--- src/rtl/frame_scheduler_if.sv ---
// Control bundle between the frame scheduler and the game update units.
// The slave side is the scheduler; the master side drives triggers and step completions.
interface frame_scheduler_if;
    logic       frame_start;
    logic       pause;
    logic [3:0] step_en;
    logic [3:0] step_done;
    logic [3:0] step_req;
    logic       busy;
    logic       frame_done;
    logic [7:0] frame_cnt;
    logic       timeout_err;
    logic [7:0] overrun_cnt;

    modport master (
        output frame_start,
        output pause,
        output step_en,
        output step_done,
        input  step_req,
        input  busy,
        input  frame_done,
        input  frame_cnt,
        input  timeout_err,
        input  overrun_cnt
    );

    modport slave (
        input  frame_start,
        input  pause,
        input  step_en,
        input  step_done,
        output step_req,
        output busy,
        output frame_done,
        output frame_cnt,
        output timeout_err,
        output overrun_cnt
    );
endinterface

--- src/rtl/frame_scheduler.sv ---
// Sequences the per-frame update steps (player, bullets, invaders, collision)
// once per vertical blank, with a per-step watchdog and frame/overrun counters.
module frame_scheduler #(
    parameter int unsigned TIMEOUT_CYCLES = 1024
) (
    input  logic              clk,
    input  logic              rst_n,
    frame_scheduler_if.slave  bus
);

    typedef enum logic [1:0] {IDLE, RUN, FINISH} state_e;

    localparam logic [15:0] WAIT_MAX = 16'(TIMEOUT_CYCLES - 1);

    state_e      state_q, state_d;
    logic [1:0]  idx_q, idx_d;
    logic [15:0] wait_q, wait_d;
    logic [3:0]  en_q, en_d;
    logic [7:0]  frame_cnt_q, frame_cnt_d;
    logic [7:0]  overrun_cnt_q, overrun_cnt_d;

    logic        first_vld;
    logic [1:0]  first_idx;
    logic        next_vld;
    logic [1:0]  next_idx;
    logic        cur_done;
    logic        cur_tmo;
    logic [3:0]  step_req;
    logic        timeout_err;

    // Lowest enabled step overall, and lowest latched step above the current one.
    always_comb begin
        first_vld = 1'b0;
        first_idx = 2'd0;
        next_vld  = 1'b0;
        next_idx  = 2'd0;
        for (int i = 3; i >= 0; i--) begin
            if (bus.step_en[i]) begin
                first_vld = 1'b1;
                first_idx = 2'(i);
            end
            if (en_q[i] && (i > int'(idx_q))) begin
                next_vld = 1'b1;
                next_idx = 2'(i);
            end
        end
    end

    always_comb begin
        state_d       = state_q;
        idx_d         = idx_q;
        wait_d        = wait_q;
        en_d          = en_q;
        frame_cnt_d   = frame_cnt_q;
        overrun_cnt_d = overrun_cnt_q;
        step_req      = 4'd0;
        timeout_err   = 1'b0;
        cur_done      = 1'b0;
        cur_tmo       = 1'b0;

        unique case (state_q)
            IDLE: begin
                if (bus.frame_start && !bus.pause) begin
                    en_d   = bus.step_en;
                    idx_d  = first_idx;
                    wait_d = 16'd0;
                    if (first_vld) begin
                        state_d = RUN;
                    end else begin
                        state_d = FINISH;
                    end
                end
            end
            RUN: begin
                step_req = 4'b0001 << idx_q;
                cur_done = bus.step_done[idx_q];
                cur_tmo  = !cur_done && (wait_q == WAIT_MAX);
                // Completion and watchdog abort advance the sequence identically.
                if (cur_done || cur_tmo) begin
                    timeout_err = cur_tmo;
                    wait_d      = 16'd0;
                    if (next_vld) begin
                        idx_d = next_idx;
                    end else begin
                        state_d = FINISH;
                    end
                end else begin
                    wait_d = wait_q + 16'd1;
                end
            end
            FINISH: begin
                frame_cnt_d = frame_cnt_q + 8'd1;
                state_d     = IDLE;
            end
            default: begin
                state_d = IDLE;
            end
        endcase

        if (bus.frame_start && (state_q != IDLE) && (overrun_cnt_q != 8'hFF)) begin
            overrun_cnt_d = overrun_cnt_q + 8'd1;
        end
    end

    always_ff @(posedge clk or negedge rst_n) begin
        if (!rst_n) begin
            state_q       <= IDLE;
            idx_q         <= 2'd0;
            wait_q        <= 16'd0;
            en_q          <= 4'd0;
            frame_cnt_q   <= 8'd0;
            overrun_cnt_q <= 8'd0;
        end else begin
            state_q       <= state_d;
            idx_q         <= idx_d;
            wait_q        <= wait_d;
            en_q          <= en_d;
            frame_cnt_q   <= frame_cnt_d;
            overrun_cnt_q <= overrun_cnt_d;
        end
    end

    assign bus.step_req    = step_req;
    assign bus.busy        = (state_q != IDLE);
    assign bus.frame_done  = (state_q == FINISH);
    assign bus.frame_cnt   = frame_cnt_q;
    assign bus.timeout_err = timeout_err;
    assign bus.overrun_cnt = overrun_cnt_q;

endmodule

--- src/flat_wrapper.sv ---
// flat-port wrapper written by rule: the top's interface ports become plain ports
module frame_scheduler_flat 
#(
    parameter int unsigned TIMEOUT_CYCLES = 1024
)
  (clk, rst_n, bus_frame_start, bus_pause, bus_step_en, bus_step_done, bus_step_req, bus_busy, bus_frame_done, bus_frame_cnt, bus_timeout_err, bus_overrun_cnt);
  frame_scheduler_if bus_i ();
  input  logic clk;
  input  logic rst_n;
  input wire logic [$bits(bus_i.frame_start)-1:0] bus_frame_start;
  input wire logic [$bits(bus_i.pause)-1:0] bus_pause;
  input wire logic [$bits(bus_i.step_en)-1:0] bus_step_en;
  input wire logic [$bits(bus_i.step_done)-1:0] bus_step_done;
  output wire logic [$bits(bus_i.step_req)-1:0] bus_step_req;
  output wire logic [$bits(bus_i.busy)-1:0] bus_busy;
  output wire logic [$bits(bus_i.frame_done)-1:0] bus_frame_done;
  output wire logic [$bits(bus_i.frame_cnt)-1:0] bus_frame_cnt;
  output wire logic [$bits(bus_i.timeout_err)-1:0] bus_timeout_err;
  output wire logic [$bits(bus_i.overrun_cnt)-1:0] bus_overrun_cnt;
  assign bus_i.frame_start = bus_frame_start;
  assign bus_i.pause = bus_pause;
  assign bus_i.step_en = bus_step_en;
  assign bus_i.step_done = bus_step_done;
  assign bus_step_req = bus_i.step_req;
  assign bus_busy = bus_i.busy;
  assign bus_frame_done = bus_i.frame_done;
  assign bus_frame_cnt = bus_i.frame_cnt;
  assign bus_timeout_err = bus_i.timeout_err;
  assign bus_overrun_cnt = bus_i.overrun_cnt;
  frame_scheduler #(.TIMEOUT_CYCLES(TIMEOUT_CYCLES)) u_core (.clk(clk), .rst_n(rst_n), .bus(bus_i));
endmodule
--- config.mk ---
export PLATFORM = asap7
export DESIGN_NAME = frame_scheduler_flat
export DESIGN_NICKNAME = d
export VERILOG_FILES = /design/src/rtl/frame_scheduler_if.sv /design/src/rtl/frame_scheduler.sv /design/src/flat_wrapper.sv
export SDC_FILE = /design/constraint.sdc
export NUM_CORES = 1
export LEC_CHECK = 0
export BUFFER_PORTS_ARGS = -buffer_cell BUFx2_ASAP7_75t_R
export CAP_MARGIN = 10
export CORE_MARGIN = 1.5
export CORE_UTILIZATION = 58
export CORNER = TC
export DETAILED_ROUTE_END_ITERATION = 7
export HOLD_SLACK_MARGIN = 8.0
export MAX_ROUTING_LAYER = M5
export PLACE_DENSITY = 0.82
export SLEW_MARGIN = 20
export SYNTH_ARGS = -nofsm -noshare
export SYNTH_HDL_FRONTEND = slang
export SYNTH_SLANG_ARGS = --single-unit
--- constraint.sdc ---
# times in ps, capacitances in fF
create_clock -name clk -period 420 [get_ports clk]
set_input_delay 84 -clock clk [delete_from_list [all_inputs] [get_ports clk]]
set_output_delay 84 -clock clk [all_outputs]
set_load 1 [all_outputs]
==> results of run 1 <==
## power groups by stage
stage / sequential, mW / clock [mW] / combinational (mW)
after floorplan: 0.156 / 0 / 0.178
after global placement: 0.165 / 0 / 0.206
after detailed placement: 0.165 / 0 / 0.208
after CTS: 0.162 / 0.0679 / 0.209
after global routing: 0.163 / 0.0712 / 0.226
final: 0.160 / 0.0674 / 0.215
## sequential cells by signal, summed over array words and instances, names as in the netlist
name and count:
u_core.state_q 2, u_core.idx_q 2, u_core.bus.overrun_cnt 8, u_core.en_q 3, u_core.wait_q 16, u_core.bus.frame_cnt 8
## logic make-up (layout without fill, tap and decap cells)
kind of cell	Yosys count	count (layout)	share of synthesized area (%)
buffers and inverters	43	81	6.494
AO/OA/AOI/OAI	39	39	13.51
AND/OR/NAND/NOR	100	100	28.61
XOR/XNOR	14	14	6.757
other	1	39	0.1316
flip-flops	39	39	44.49
## cell type report
cell class              instances  area share, %
tie cells                      39          4.324
clock buffers                   7          1.885
multi-input cells             153          41.20
well taps                      54          3.991
inverters                      36          3.991
clock inverters                 1         0.1848
flip-flops and latches         39          37.47
repair buffers                 37          6.948
## per-layer routing
layer / share of wire (%) / routed length [um]
M7: 0 / 0
M6: 0 / 0
M5: 4.0 / 23
M4: 9.3 / 54
M2: 39 / 229
M3: 47 / 272
## synthesized netlist by cell type
cell type    count
AND2x2          21
AND2x4           2
AND3x1           8
AND3x2           1
AND4x1           4
AND5x1           2
AO21x1           8
AO221x1          6
AO222x2          1
AO22x1           1
AO32x1           2
AOI22x1          1
BUFx2            6
BUFx6f           1
DFFASRHQNx1     39
INVx1           36
NAND2x1         13
NAND3x1          2
NOR2x1           8
NOR3x1           1
OA211x2          2
OA21x2           7
OAI21x1         11
OR2x2            5
OR3x1           18
OR4x1           10
OR5x1            5
TIEHIx1          1
XNOR2x2          9
XOR2x2           5
## worst reg2reg max path, stage delays in order (launching register included)
cell and delay, ps:
DFFASRHQNx1 81, OR4x1 60, OR3x1 48, OR5x1 66, XOR2x2 43, AND2x4 18
## stage by stage
stage	hold WS (ps)	cells	instance area [um^2]
detailed placement	60.27	356	38.45
floorplan	56.45	274	34.89
global placement	58.76	356	38.45
finish	48.28	366	39.45
CTS	47.06	364	39.26
global route	44.98	366	39.45
## path summary, 6_finish.rpt
check	slack, ps	endpoint	start	cells past startpoint
worst min-delay path	48	u_core.en_q[2]$_DFFE_PN0P_	bus_step_en[2]	2
worst max register to register	87	u_core.wait_q[8]$_DFFE_PN0P_	u_core.wait_q[0]$_DFFE_PN0P_	5
min in group asynchronous	54	u_core.bus.frame_cnt[5]$_DFFE_PN0P_	rst_n	1
worst min register to register	60	u_core.bus.overrun_cnt[7]$_DFFE_PN0P_	u_core.bus.overrun_cnt[7]$_DFFE_PN0P_	1
max in group asynchronous	325	u_core.wait_q[2]$_DFFE_PN0P_	rst_n	1
worst max-delay path	19	bus_timeout_err	u_core.wait_q[6]$_DFFE_PN0P_	6
## repair_timing
action / 4_1_cts / 5_1_grt
setup buffers: 0 / 2
gates resized for setup: 0 / 1
endpoints found under the setup margin: 0 / 1
==> reports/qor.yml, run 1 <==
status:
  outcome: "completed"
sta:
  setup_tns_ps: 0
  timing.final.crit_share_pct: 95.44
  worst_pin_slew_ps: 171.3
  finalSetupViolCount: 0
  finalCriticalPeriod_ps: 400.8
  max_clock_freq_ghz: 2.495
  hold_viol_final: 0
  clock_skew_ps: 5.241
  drv_slew: 0
  max_slew_margin_pct: 46.48
  rsz0062_at_grt: "no"
  worst_slack_ps: 19.16
pwr:
  swShare_pct: 39.59
  clockPowerShare_pct: 15.2
  p_switching_uw: 175.2
  total_power_uw: 442.6
  pwr-share-comb_pct: 48.5
  ir_worst_vdd_uv: 2983
  leakagePower_nw: 27.30
  seqPwrFrac_pct: 36.3
  p_int_uw: 267.3
  power_density_nw_per_um2: 11220
clock_network:
  root_buffer: "BUFx2"
  holdBufCountCts: 0
  cts_max_path_buffers: 2
  insertion_delay_ps: 54
  cts_tree: "done"
  path_clk_slew_ps: 37
  cts_buffers: 5
  clock-sinks: 39
  cts.htree.levels: 2
routing:
  antenna_left: 0
  finalWirelength_um: 580
  drc: 0
  vias: 2363
  routedWlPerCell_um: 1.585
  drt_pass1_iterations: 3
  drt-initial-drc-count: 38
  vias_per_cell: 6.456
synth:
  synthDominantCellAreaShare_pct: 44.49
  synth_seq_cells: 39
  ys_types: 30
  yosys.area.top_type: "DFFASRHQNx1"
  synth.area.top_cells: "DFFASRHQNx1 44%, AND2x2 5.5%, INVx1 4.7%, OR3x1 4.7%, XNOR2x2 4.3%"
  avgSynthCellArea_um2: 0.1408
  synth_cells: 236
  ys_warn_count: 1
  synth_area_um2: 33.23
  yosysSeqAreaShare_pct: 44.49
worst_setup_path:
  end_kind: "output port"
  crit_chain: "OR4x1 -> OR4x1 -> OR3x1 -> INVx1 -> AND2x2 -> BUFx2"
  crit_type: "flip-flop to output port"
  path_buf_inv: 2
  critical_path.top_delay_family: "simple AND/OR/NAND/NOR gates"
  required_ps: 336
  cpPeakStageDelay_ps: 82
  cp-start-kind: "flip-flop"
  critPathMaxFanout: 6
  critPathSlowestCell: "DFFASRHQNx1"
  crit_arrival_ps: 317
  cp_common_cell: "OR4x1"
global_routing:
  groute.usage.overall_pct: 8.489
  grt.overflow.total: 0
  grt.busiest_layer: "M2"
  grt_use_m4_pct: 2.431
  grt_pass1_wl_um: 959
  grt_max_degree: 40
  m2_usage_pct: 14.49
  grt_pass1_vias: 2177
  m3_usage_pct: 12.64
flow_run:
  drv_cap: 0
layout:
  diodes: 0
  fin_nets: 323
  fillCellCount: 301
  fin_util_pct: 72.10
  area_delta_synth_final_pct: 18.74
  drive_above_1_share_pct: 31.73
  final_cell_mix: "39 x BUFx2, 39 x DFFASRHQNx1, 39 x TIEHIx1"
  multi_input_area_um2: 16.26
  seqCellArea_um2: 14.78
die:
  fp.dieW_um: 10.57
  ios: 35
  die-area_um2: 111.7
  die_y_um: 10.57
  row_count: 27
  core_area_um2: 54.72
  start_util_pct: 60.72
placed_design:
  pre_cts_ws_ps: 74.38
  dp_hpwl_um: 439.9
  port_buffers: 34
  place.gp.congestion: 0.5887
worst_hold_path:
  hp-class: "primary input to flip-flop"
Power figures use the tool's default switching activity.
==> run 2, diff against run 1 <==
--- a/config.mk
+++ b/config.mk
@@ -5,10 +5,11 @@
 export SDC_FILE = /design/constraint.sdc
 export NUM_CORES = 1
 export LEC_CHECK = 0
+export ABC_AREA = 1
 export BUFFER_PORTS_ARGS = -buffer_cell BUFx2_ASAP7_75t_R
 export CAP_MARGIN = 10
 export CORE_MARGIN = 1.5
-export CORE_UTILIZATION = 58
+export CORE_UTILIZATION = 59
 export CORNER = TC
 export DETAILED_ROUTE_END_ITERATION = 7
 export HOLD_SLACK_MARGIN = 8.0
==> reports/qor.yml, run 2 <==
clock_network:
  cts_tree: "done"
  holdBufCountCts: 0  # unchanged
  clock-sinks: 39  # unchanged
  cts.htree.levels: 2  # unchanged
  insertion_delay_ps: 55  # about the same
  cts_buffers: 5  # unchanged
  cts_setup_buffers: 0  # unchanged
  path_clk_slew_ps: 37  # about the same
  cts_max_path_buffers: 2  # unchanged
  root_buffer: "BUFx2"
  ctsResizeCount: 0  # unchanged
sta:
  setup_tns_ps: 0  # unchanged
  timing.final.crit_share_pct: 88.42  # -7.0 points
  rsz0062_at_grt: "no"
  finalCriticalPeriod_ps: 371.4  # -29.46 ps
  clock_skew_ps: 5.029  # -0.2128 ps
  hold_viol_final: 0  # unchanged
  max_slew_margin_pct: 44.90  # -1.6 points
  max_clock_freq_ghz: 2.693  # +7.9%
  drv_slew: 0  # unchanged
  finalSetupViolCount: 0  # unchanged
  worst_pin_slew_ps: 176.3  # +5.038 ps
worst_setup_path:
  path_buf_inv: 1  # -1
  crit_type: "flip-flop to output port"
  cp_common_cell: "NOR2x1"
  end_kind: "output port"
  critPathSlowestCell: "DFFASRHQNx1"
  critPathMaxFanout: 6  # unchanged
  critical_path.top_delay_family: "simple AND/OR/NAND/NOR gates"
  cpPeakStageDelay_ps: 88  # +6 ps
  cp-start-kind: "flip-flop"
  required_ps: 336  # about the same
  crit_chain: "NOR2x1 -> NAND2x1 -> NOR2x2 -> NAND3x2 -> NOR2x1 -> BUFx2"
  crit_arrival_ps: 287  # -29 ps
pwr:
  p_switching_uw: 233.6  # +33%
  pwr-share-comb_pct: 53.6  # +5.1 points
  swShare_pct: 46.48  # +6.9 points
  clockPowerShare_pct: 13.6  # -1.6 points
  p_int_uw: 268.9  # +0.60%
  leakagePower_nw: 30.99  # +14%
  power_density_nw_per_um2: 11030  # -1.7%
  seqPwrFrac_pct: 32.8  # -3.5 points
  ir_worst_vdd_uv: 3268  # +9.6%
die:
  row_count: 29  # +7.4%
  start_util_pct: 62.07  # +1.3 points
  ios: 35  # unchanged
  die-area_um2: 125.3  # +12%
  core_area_um2: 63.85  # +17%
  die_y_um: 11.20  # +5.9%
  fp.dieW_um: 11.20  # +5.9%
placed_design:
  dp_cells: 408  # +15%
  dp_hpwl_um: 524.3  # +19%
  port_buffers: 34  # unchanged
  place.gp.congestion: 0.5778  # -1.9%
status:
  outcome: "completed"
layout:
  largest_reg_flops: 16  # unchanged
  stdcell_count: 416  # +14%
  area_delta_synth_final_pct: 14.94
  diodes: 0  # unchanged
  fin_nets: 369  # +14%
  largest-register: "u_core.wait_q"
  drive_above_1_share_pct: 32.40  # +0.67 points
  final_cell_mix: "39 x BUFx2, 39 x DFFASRHQNx1, 39 x TIEHIx1"
global_routing:
  grt.overflow.total: 0  # unchanged
  groute.usage.overall_pct: 8.631  # +0.14 points
  grt_max_degree: 40  # unchanged
  grt_pass1_wl_um: 1086  # +13%
  grt_pass1_vias: 2430  # +12%
synth:
  synth_area_um2: 39.63  # +19%
  ys_top_cells_by_count: "39 x DFFASRHQNx1, 38 x INVx1, 30 x NOR2x1"
  yosysSeqAreaShare_pct: 37.31  # -7.2 points
  avgSynthCellArea_um2: 0.1400  # -0.55%
  synth.area.top_cells: "DFFASRHQNx1 37%, XOR2x2 7.7%, NOR2x1 6.6%, NAND2x1 6.0%, OAI21x1 4.7%"
  ys_types: 33  # +10%
  synth_most_common_cell: "DFFASRHQNx1"
  synthDominantCellAreaShare_pct: 37.31  # -7.2 points
  synth_ff_type: "DFFASRHQNx1"
  synthArstFlopShare_pct: 100.0  # unchanged
  synth_seq_cells: 39  # unchanged
  synth_cells: 283  # +20%
  yosys.area.top_type: "DFFASRHQNx1"
  ys_warn_count: 1  # unchanged
worst_hold_path:
  hp-class: "primary input to flip-flop"
routing:
  vias: 2549  # +7.9%
  antenna_left: 0  # unchanged
  drt-initial-drc-count: 19  # -50%
  routedWlPerCell_um: 1.570  # -0.95%
  vias_per_cell: 6.127  # -5.1%
  drc: 0  # unchanged
  drt_pass1_iterations: 2  # -1
  finalWirelength_um: 653  # +13%
flow_run:
  drv_cap: 0  # unchanged
-- run 2: cell types whose count changed after synthesis, sizes merged, moves of 7 or more --
cell	change
NOR2	+30
NAND2	+20
AOI21	+9
XOR2	+15
INV	+12
XNOR2	-7
OR3	-14
OR4	-8
-- run 2: final cells by class --
type                       instances  area, um^2
clock buffer                       7      0.7436
tie                               39       1.706
multi-input combinational        190       21.75
inverter                          48       2.318
timing repair buffer              34       2.479
tap                               58       1.691
fill                             358       18.30
clock inverter                     1     0.07290
sequential                        39       14.78
-- run 2: logic make-up (layout without fill, tap and decap cells) --
group | after synthesis | after routing | synth area share, %
flip-flops | 39 | 39 | 37.31
buffers and inverters | 53 | 90 | 7.689
AND/OR/NAND/NOR | 118 | 118 | 31.20
other | 1 | 39 | 0.1104
AO/OA/AOI/OAI | 50 | 50 | 14.75
XOR/XNOR | 22 | 22 | 8.940
-- run 2: path summary, 6_finish.rpt --
check,endpoint,from,slack (ps),cells after the start
setup / recovery,bus_timeout_err,u_core.wait_q[6]$_DFFE_PN0P_,49,6
hold / removal,u_core.en_q[3]$_DFFE_PN0P_,bus_step_en[3],51,2
setup reg to reg,u_core.wait_q[1]$_DFFE_PN0P_,u_core.state_q[0]$_DFFE_PN0P_,127,6
hold reg to reg,u_core.bus.frame_cnt[6]$_DFFE_PN0P_,u_core.bus.frame_cnt[6]$_DFFE_PN0P_,62,1
max in group asynchronous,u_core.bus.overrun_cnt[5]$_DFFE_PN0P_,rst_n,326,1
min in group asynchronous,u_core.wait_q[2]$_DFFE_PN0P_,rst_n,58,1
-- run 2: layer usage --
layer  track usage (%)  up-vias  part of all wire (%)  wire length, um
M1                   -      993                     -                -
M2               14.46     1413                    40              259
M3               14.00      121                    50              327
M4               2.034       22                   7.2               47
M5               1.600        0                   2.8               18
M6                   -        0                     0                0
M7                   -        -                     0                0
-- run 2: stage by stage --
step           hold slack [ps]  cell area, um^2  power (mW)  setup WS [ps]  util (%)
2_1_floorplan            60.26            41.29      0.3991          146.7         -
3_3_place_gp             63.39            44.73      0.4350          112.0     70.06
4_1_cts                  50.83            45.55      0.5058          48.17     71.34
6_report                 51.10            45.55      0.5025          48.62     71.34
3_5_place_dp             63.50            44.73      0.4390          109.6     70.06
5_1_grt                  48.10            45.55      0.5226          35.90     71.34
-- run 2: power by group through the flow --
| stage | Sequential (mW) | Combinational (mW) | Clock (mW) |
|---|---|---|---|
| 3_5_place_dp | 0.168 | 0.271 | 0 |
| 2_1_floorplan | 0.159 | 0.240 | 0 |
| 6_report | 0.165 | 0.269 | 0.0685 |
| 4_1_cts | 0.165 | 0.272 | 0.0693 |
| 5_1_grt | 0.167 | 0.283 | 0.0719 |
| 3_3_place_gp | 0.167 | 0.268 | 0 |
-- run 2: worst reg2reg max path, stage by stage (launching register included) --
cell         delay (ps)
DFFASRHQNx1          95
INVx4                19
OAI21x1              57
INVx4                35
NAND2x2              22
XNOR2x2              38
NOR2x1               12
==> run 3, diff against run 2 <==
--- a/config.mk
+++ b/config.mk
@@ -9,12 +9,11 @@
 export BUFFER_PORTS_ARGS = -buffer_cell BUFx2_ASAP7_75t_R
 export CAP_MARGIN = 10
 export CORE_MARGIN = 1.5
-export CORE_UTILIZATION = 59
+export CORE_UTILIZATION = 40
 export CORNER = TC
 export DETAILED_ROUTE_END_ITERATION = 7
 export HOLD_SLACK_MARGIN = 8.0
 export MAX_ROUTING_LAYER = M5
-export PLACE_DENSITY = 0.82
 export SLEW_MARGIN = 20
 export SYNTH_ARGS = -nofsm -noshare
 export SYNTH_HDL_FRONTEND = slang
==> reports/qor.yml, run 3 (synthesis results as in run 2) <==
worst_setup_path:
  critPathMaxFanout: 6  # unchanged
  cpPeakStageDelay_ps: 88  # about the same
  critPathSlowestCell: "DFFASRHQNx1"
  end_kind: "output port"
  crit_type: "flip-flop to output port"
  required_ps: 336  # about the same
  cp-start-kind: "flip-flop"
  crit_chain: "NOR2x1 -> NAND2x1 -> NOR2x2 -> NAND3x2 -> NOR2x1 -> BUFx2"
  crit_arrival_ps: 286  # -2 ps
  cp_common_cell: "NOR2x1"
layout:
  final_cell_mix: "40 x BUFx2, 39 x DFFASRHQNx1, 39 x TIEHIx1"
  stdcell_area_um2: 45.87  # +0.70%
  largest-register: "u_core.wait_q"
  diodes: 0  # unchanged
  fin_nets: 369  # unchanged
  drive_above_1_share_pct: 32.40  # unchanged
  fin_util_pct: 47.49  # -24 points
  layout_commonest_cell: "BUFx2"
  fillCellCount: 530  # +48%
  area_delta_synth_final_pct: 15.75
  largest_reg_flops: 16  # unchanged
flow_run:
  drv_cap: 0  # unchanged
sta:
  max_slew_margin_pct: 43.71  # -1.2 points
  setup_tns_ps: 0  # unchanged
  clock_skew_ps: 5.349  # +0.3207 ps
  timing.final.crit_share_pct: 88.01  # -0.42 points
  hold_viol_final: 0  # unchanged
  drv_slew: 0  # unchanged
  finalSetupViolCount: 0  # unchanged
  rsz0062_at_grt: "no"
  max_clock_freq_ghz: 2.705  # +0.47%
  worst_slack_ps: 50.37  # +1.751 ps
  worst_pin_slew_ps: 180.1  # +3.813 ps
  finalCriticalPeriod_ps: 369.6  # -1.751 ps
clock_network:
  cts_max_path_buffers: 2  # unchanged
  cts_setup_buffers: 0  # unchanged
  cts_buffers: 5  # unchanged
  insertion_delay_ps: 55  # about the same
  root_buffer: "BUFx2"
  clock-sinks: 39  # unchanged
  path_clk_slew_ps: 40  # +3 ps
  ctsResizeCount: 0  # unchanged
  cts.htree.levels: 2  # unchanged
  cts_tree: "done"
  holdBufCountCts: 0  # unchanged
pwr:
  leakagePower_nw: 30.84  # -0.47%
  ir_worst_vdd_uv: 3324  # +1.7%
  total_power_uw: 496.8  # -1.1%
  power_density_nw_per_um2: 10830  # -1.8%
routing:
  wl_m3_um: 310  # -5.2%
  vias: 2450  # -3.9%
  drt-initial-drc-count: 24  # +5
  drc: 0  # unchanged
  finalWirelength_um: 665  # +1.8%
  routedWlPerCell_um: 1.547  # -1.5%
  vias_per_cell: 5.698  # -7.0%
  antenna_left: 0  # unchanged
  m2_length_um: 304  # +17%
  routed-wl-m4_um: 23  # -51%
  drt_pass1_iterations: 3  # +1
placed_design:
  pre_cts_ws_ps: 104.3  # -5.375 ps
  place.gp.congestion: 0.5765  # -0.22%
  place_area_um2: 45.14  # +0.91%
  dp_hpwl_um: 520.4  # -0.74%
  port_buffers: 34  # unchanged
die:
  die-area_um2: 167.8  # +34%
  row_count: 36  # +24%
  die_y_um: 12.95  # +16%
  fp.dieW_um: 12.95  # +16%
  ios: 35  # unchanged
  core_area_um2: 96.58  # +51%
  start_util_pct: 41.03  # -21 points
worst_hold_path:
  hp-class: "primary input to flip-flop"
global_routing:
  groute.usage.overall_pct: 6.711  # -1.9 points
  grt_max_degree: 40  # unchanged
  grt.overflow.total: 0  # unchanged
  grt_pass1_wl_um: 1129  # +4.0%
  grt_pass1_vias: 2412  # -0.74%
status:
  outcome: "completed"
## run 3: changes by cell type in the layout (fill, tap and decap cells not counted)
cell   before  now
INVx3       2    1
INVx4       2    3
BUFx8       1    0
BUFx2      39   40
## run 3: metal layers
layer	part of all wire, %	vias to the layer above	track usage [%]
M7	0	-	-
M6	0	0	-
M5	4.1	0	1.665
M4	3.5	26	1.120
M3	47	66	9.872
M2	46	1365	12.58
M1	-	993	-
## run 3: final cells by class
| cell class | count | area [um^2] | area share, % |
|---|---|---|---|
| Clock buffer | 7 | 0.6415 | 1.399 |
| Clock inverter | 1 | 0.08748 | 0.1907 |
| Inverter | 48 | 2.318 | 5.054 |
| Multi-Input combinational cell | 190 | 21.75 | 47.43 |
| Sequential cell | 39 | 14.78 | 32.23 |
| Tap cell | 72 | 2.100 | 4.577 |
| Tie cell | 39 | 1.706 | 3.719 |
| Timing Repair Buffer | 34 | 2.479 | 5.404 |
## run 3: path summary, 6_finish.rpt
check                           slack [ps]                          start                                    end  cells after the start
worst max-delay path                    50   u_core.wait_q[6]$_DFFE_PN0P_                        bus_timeout_err                      6
worst min-delay path                    48                 bus_step_en[3]             u_core.en_q[3]$_DFFE_PN0P_                      2
worst max register to register         125  u_core.state_q[1]$_DFFE_PN0P_            u_core.idx_q[1]$_DFFE_PN0P_                      7
worst min register to register          61   u_core.wait_q[9]$_DFFE_PN0P_           u_core.wait_q[9]$_DFFE_PN0P_                      1
max in group asynchronous              324                          rst_n          u_core.wait_q[11]$_DFFE_PN0P_                      1
min in group asynchronous               53                          rst_n  u_core.bus.overrun_cnt[6]$_DFFE_PN0P_                      1
## run 3: power by group
part | internal (mW) | switching [mW]
Sequential | 0.126 | 0.0381
Clock | 0.0256 | 0.0388
Combinational | 0.112 | 0.156
## run 3: per-stage QoR
stage	hold slack [ps]	instances
final	47.86	430
after detailed placement	62.96	422
after CTS	46.15	430
after global placement	63.12	422
after global routing	44.41	430
after floorplan	60.26	321
## run 3: worst max-delay path, delay by kind of cell, from the launching register on
kind	cells	cell delay, ps
simple gates	5	120
flops	1	88
buf+inv	1	22
